## config.mk

```make
export PLATFORM = ihp-sg13g2
export DESIGN_NAME = sat_counter
export DESIGN_NICKNAME = d
export VERILOG_FILES = /design/src/rtl/lfsr_checker_sat_counter.sv
export SDC_FILE = /design/constraint.sdc
export NUM_CORES = 1
export LEC_CHECK = 0
export BUFFER_PORTS_ARGS = -buffer_cell sg13g2_buf_2
export CAP_MARGIN = 20
export CORE_MARGIN = 20
export CORE_UTILIZATION = 50
export CTS_CLUSTER_SIZE = 4
export DETAILED_ROUTE_END_ITERATION = 8
export HOLD_SLACK_MARGIN = 0.03
export PLACE_DENSITY = 0.72
export SETUP_SLACK_MARGIN = 0.5
export SLEW_MARGIN = 20
export SYNTH_ARGS = -nofsm -noshare
export SYNTH_HDL_FRONTEND = slang
export SYNTH_SLANG_ARGS = --single-unit
```

## constraint.sdc

```tcl
create_clock -name clock -period 1.4 [get_ports clock]
set_input_delay 0.14 -clock clock [delete_from_list [all_inputs] [get_ports clock]]
set_output_delay 0.14 -clock clock [all_outputs]
set_load 0.02 [all_outputs]
```

## src/rtl/lfsr_checker_sat_counter.sv

```systemverilog
// Saturating up-counter with synchronous clear.
//   clock, reset : clock and synchronous active-high reset
//   inc          : count one event this cycle
//   clear        : zero the count; takes priority over inc
//   count_o      : current count, sticks at all-ones
module sat_counter #(
  parameter int W = 32
) (
  input  logic         clock,
  input  logic         reset,
  input  logic         inc,
  input  logic         clear,
  output logic [W-1:0] count_o
);
  logic [W-1:0] count_reg;

  always_ff @(posedge clock) begin
    if (reset || clear) begin
      count_reg <= '0;
    end else if (inc && (count_reg != {W{1'b1}})) begin
      count_reg <= count_reg + 1'b1;
    end
  end

  assign count_o = count_reg;
endmodule

```

# Word-level counts from Yosys, hierarchy flattened
# Index checks and enable logic that the tools add are counted.
# W data, S select, Z words.
word_totals:
  register_bits: 32
  input_bits: 4
  output_inout_bits: 32
  word_cells: 5
op_classes:
  addsub: 1
  eq_ne: 1
  reduce_logical: 2
op_table:
  columns: ["operator", "n"]
  rows:
  - ["$add A32 B1 Y32 const B", 1]
  - ["$ne A32 B32 Y1 const B", 1]
  - ["$logic_and A1 B1 Y1", 1]
  - ["$logic_or A1 B1 Y1", 1]

# Logic depth before layout (Yosys ltp)
logic_depth:
  depth_word: 2
  depth_mapped: 7
  depth_no_buf: 5

# Worst setup path before layout
# Ideal clock, no wire load.
synth_path:
  kind: "reg2reg"
  start: "reg count_reg[17] (netlist: count_o[17])"
  end: "reg count_reg[1] (netlist: count_o[1])"
  setup_ns: 0.128
  arrival_time_ns: 1.244
  t_required_ns: 1.272
  setup_slack_ns: 0.028
  path_stages_with_launch: 7
  path_buffers: 1
  period_less_slack_ns: 1.372
  cell_sequence: "dfrbpq_1 > nand4_1 > nor4_2 > and4_1 > buf_8 > or3_1 > a21oi_2"
synth_between:
  elab_chain_len: 2
synth_lines:
  columns: ["element", "line", "rtl"]
  rows:
  - ["start, declared", "15", "logic [W-1:0] count_reg;"]
  - ["start signal, assigned", "21", "count_reg <= count_reg + 1'b1;"]
  - ["$ne A32 B32 Y1", "20", "end else if (inc && (count_reg != {W{1'b1}})) begin"]
  - ["$logic_and A1 B1 Y1", "20", null]
# No other way between the ends.
# A chain may end at the register's enable or synchronous reset.

# Final worst setup path
layout_path:
  start: "reg count_reg[5] (netlist: count_o[5])"
  end: "reg count_reg[2] (netlist: count_o[2])"
# The elaborated chain is that of the path after synthesis.

==> qor_table.md <==
| Step | Parameter | Value |
|:---|:---|:---|
| run status | Outcome | finished clean |
| drt | Total via count in the routed design | 1965 |
| timing | TNS Setup | 0 ns |
| floorplan | Row Count | 20 |
| drt | Detailed Routing Iterations Pass 1 | 4 |
| setup path | R2R setup slack | 0.15 ns |
| setup path | Stage delay of the slowest cell on the critical path | 0.24 ns |
| drt | Metal2 wire length | 4230 um |
| setup path | Kind of cell with the highest combined delay on the critical path | simple AND/OR/NAND/NOR gates |
| timing | Final worst hold slack | 0.170 ns |
| drt | Number of vias per cell after detailed routing | 5.85 |
| clock network | CTS tree | done |
| place | Count of input and output buffers | 35 |
| synth | Synth unique cells | 26 |
| synth | Most numerous cell in the Yosys netlist | sg13g2_dfrbpq_1 |
| cells and area | Fraction of layout instances using a drive strength above 1 | 35.7% |
| floorplan | Height of the die | 120 um |
| setup path | Kind of capture point of the worst setup path | register |
| synth | Synthesized netlist cell count | 194 |
| cells and area | Net total in the final layout | 339 |
| pwr | Pwr dens | 370 nW/um^2 |
| synth | Total standard cell area after synthesis | 3230 sq um |
| clock network | Hold buffers post-CTS | 0 |
| global route | Initial antenna violation count | 0 |
| worst hold path | Worst hold path cell count | 4 |
| floorplan | Floorplan die area | 14500 sq um |
| setup path | Logic depth of the worst register-to-register path | 6 |
| timing | Final setup vio count | 0 |
| floorplan | Core area | 6060 sq um |
| setup path | Most frequent CP cell | sg13g2_and4_2 |
| timing | Skew final | 0.00777 ns |
| drt | Metal4 wire length | 424 um |
| synth | Primary FF master, synth | sg13g2_dfrbpq_1 |
| timing | Maximum operating frequency | 802 MHz |
| drt | Uppermost signal routing layer after detailed routing | Metal5 |
| timing | Setup repair after global routing missed its margin | true |
| synth | Area share of the leading cell type in the synthesized netlist | 48.5% |
| worst hold path | Hold Path Origin | clear |
| floorplan | Top-level I/O count | 36 |
| setup path | Worst R2R Start | count_o[5] |
| timing | Final Max Tran Viols | 0 |
| timing | Final worst path period need | 1.25 ns |
| clock network | Number of CTS-inserted buffers | 9 |
| timing | Least-Margin Pin Slew | 0.207 ns |
| drt | Avg WL per Cell | 23.0 um |
| global route | First-pass GRT wire length | 11000 um |
| global route | Total grt overflow | 0 |
| drt | Number of design rule violations left after detail routing | 0 |
| global route | Vias in the first global route | 1777 |
| drt | Total Metal3 wirelength after detailed routing | 3050 um |
| synth | Synthesis Warnings | 1 |
| cells and area | Number of flip-flops in the largest register | 32 |
| worst hold path | Destination of the worst hold path | count_o[14] |
| synth | Top cells by instance count after synthesis | 32 x sg13g2_dfrbpq_1, 18 x sg13g2_a21oi_1, 16 x sg13g2_nor2_1, 16 x sg13g2_o21ai_1, 14 x sg13g2_nand4_1 |
| synth | Mean Syn Cell Area | 16.7 sq um |
| global route | Total global routing track utilization | 6.99% |
| place | Hpwl dp | 4560 um |
| clock network | Register clock-pin slew on the reported worst setup and hold paths | 0.04 ns |
| setup path | Reg2reg end | count_o[2] |
| clock network | Worst skew pair latency | 0.22 ns |
| setup path | Critical Path AT | 1.34 ns |
| worst hold path | Min-Delay Path Class | primary input to register |
| place | Weighted congestion at the end of routability-driven global placement | 0.510 |
| pwr | Static Leak | 113 nW |
| timing | Worst setup margin | 0.152 ns |
| drt | Detailed Route WL | 7720 um |
| timing | Number of max-fanout violations in the final report | 0 |
| floorplan | Initial Util | 53.3% |
| cells and area | Area added between synthesis and finish | 46.2% |
| synth | Post-synth top area cell | sg13g2_dfrbpq_1 |
| setup path | Worst setup SP type | register |
| synth | Ranking of synthesized cells by area | sg13g2_dfrbpq_1 49%, sg13g2_a21oi_1 5.1%, sg13g2_nand4_1 4.7% |
| setup path | WP buf/inv | 1 |
| setup path | Slowest cell on the critical path | sg13g2_and4_2 |
| setup path | Worst Setup Path Type | register to register |
| cells and area | Non-Filler Cell Area, Final | 4720 sq um |
| pwr | Maximum VDD drop | 0.00302 V |
| drt | DRT iter0 DRCs | 126 |
| place | Pre-CTS WS | 0.0324 ns |
| clock network | Maximum level of the CTS H-tree | 3 |
| timing | Final period utilization | 89.1% |
| floorplan | Horizontal die dimension | 120 um |
| timing | Worst relative slew slack | 91.8% |
| global route | Maximum number of pins on one net before global-route repair | 9 |
| cells and area | Antenna diode count | 0 |
| clock network | Root cell of the clock tree | sg13g2_buf_4 |
| drt | Antenna-violating nets left | 0 |
| timing | Hold Vio Cnt, Final | 0 |
| cells and area | Share of the core filled with cells | 78.0% |
| place | Placed Area | 3880 sq um |
| setup path | Cell-by-cell trace of the critical path | and4_2 > buf_8 > and4_1 > and4_2 > or3_1 > a21oi_2 |
| setup path | Crit-path max FO | 7 |
| clock network | Number of clock sinks | 32 |
| run | Max Cap Violations | 0 |
| clock network | Clock Path Buffers | 2 |
| floorplan | Well Taps | 0 |
| setup path | Required time reported for the critical path endpoint | 1.49 ns |
| synth | Number of register bits inferred by synthesis | 32 |
| synth | Part of the Yosys area used for sequential elements | 48.5% |
## what timing repair did
action | in CTS | in global routing
gates resized for setup | 24 | 18
setup buffers | 45 | 12
pin swaps | 38 | 25
setup endpoints to repair | 32 | 32
## kinds of logic after synthesis
group	after synthesis	synth area share, %
flip-flops	32	48.5
other	1	0.225
AO/OA/AOI/OAI	39	11.7
buffers and inverters	14	3.31
AND/OR/NAND/NOR	100	32.7
XOR/XNOR	8	3.59
## area by class of cell
type                    instances  area [sq um]
inverters                       6          32.7
clock buffers                  12           152
flip-flops and latches         32          1620
fillers                       260          1340
tie cells                      32           232
repair buffers                107           989
multi-input cells             147          1700
## report_power, final
group	switching (W)	total (W)	internal [W]
sequential	0.000000493	0.00124	0.00124
clock	0.000212	0.000471	0.000258
combinational	0.0000282	0.0000367	0.00000848
total	0.000241	0.00175	0.00151
## worst reg2reg max path, stage by stage (launching register included)
cell and delay (ns):
sg13g2_dfrbpq_2 0.19, sg13g2_and4_2 0.23, sg13g2_buf_8 0.09, sg13g2_and4_1 0.19
sg13g2_and4_2 0.24, sg13g2_or3_1 0.13, sg13g2_a21oi_2 0.05
## through the flow
stage / instances / total power (W)
finish: 336 / 0.00175
global route: 336 / 0.00181
CTS: 324 / 0.00176
detailed placement: 267 / 0.00129
global placement: 267 / 0.00129
floorplan: 225 / 0.00128
## how the worst max path moves through the flow
| stage | from | endpoint | slack, ns | cells past startpoint |
|---|---|---|---|---|
| final | count_o[5] | count_o[2] | 0.15 | 6 |
| after detailed placement | count_o[10] | count_o[20] | 0.03 | 6 |
| after global routing | count_o[5] | count_o[23] | 0.08 | 7 |
| after floorplan | count_o[21] | count_o[0] | 0.12 | 6 |
| after CTS | count_o[22] | count_o[28] | 0.20 | 6 |
| after global placement | count_o[17] | count_o[30] | 0.05 | 5 |
## cells in the final DEF, fill, tap and decap left out, drive strengths merged
master	count
or3	11
nor3	9
or4	1
a21oi	21
inv	6
dfrbpq	32
o21ai	16
nand2b	1
nand2	8
nor4	9
tiehi	32
nand4	14
nand3b	2
nand3	10
and4	10
buf	119
a21o	2
nor2	16
and2	6
and3	2
or2	1
xnor2	8
## layer usage
metal | up-vias | global-route usage (%)
Metal5 | - | 0
Metal1 | 991 | -
Metal4 | 2 | 0
Metal2 | 894 | 18.8
Metal3 | 78 | 10.2
(Power assumes the default switching activity.)
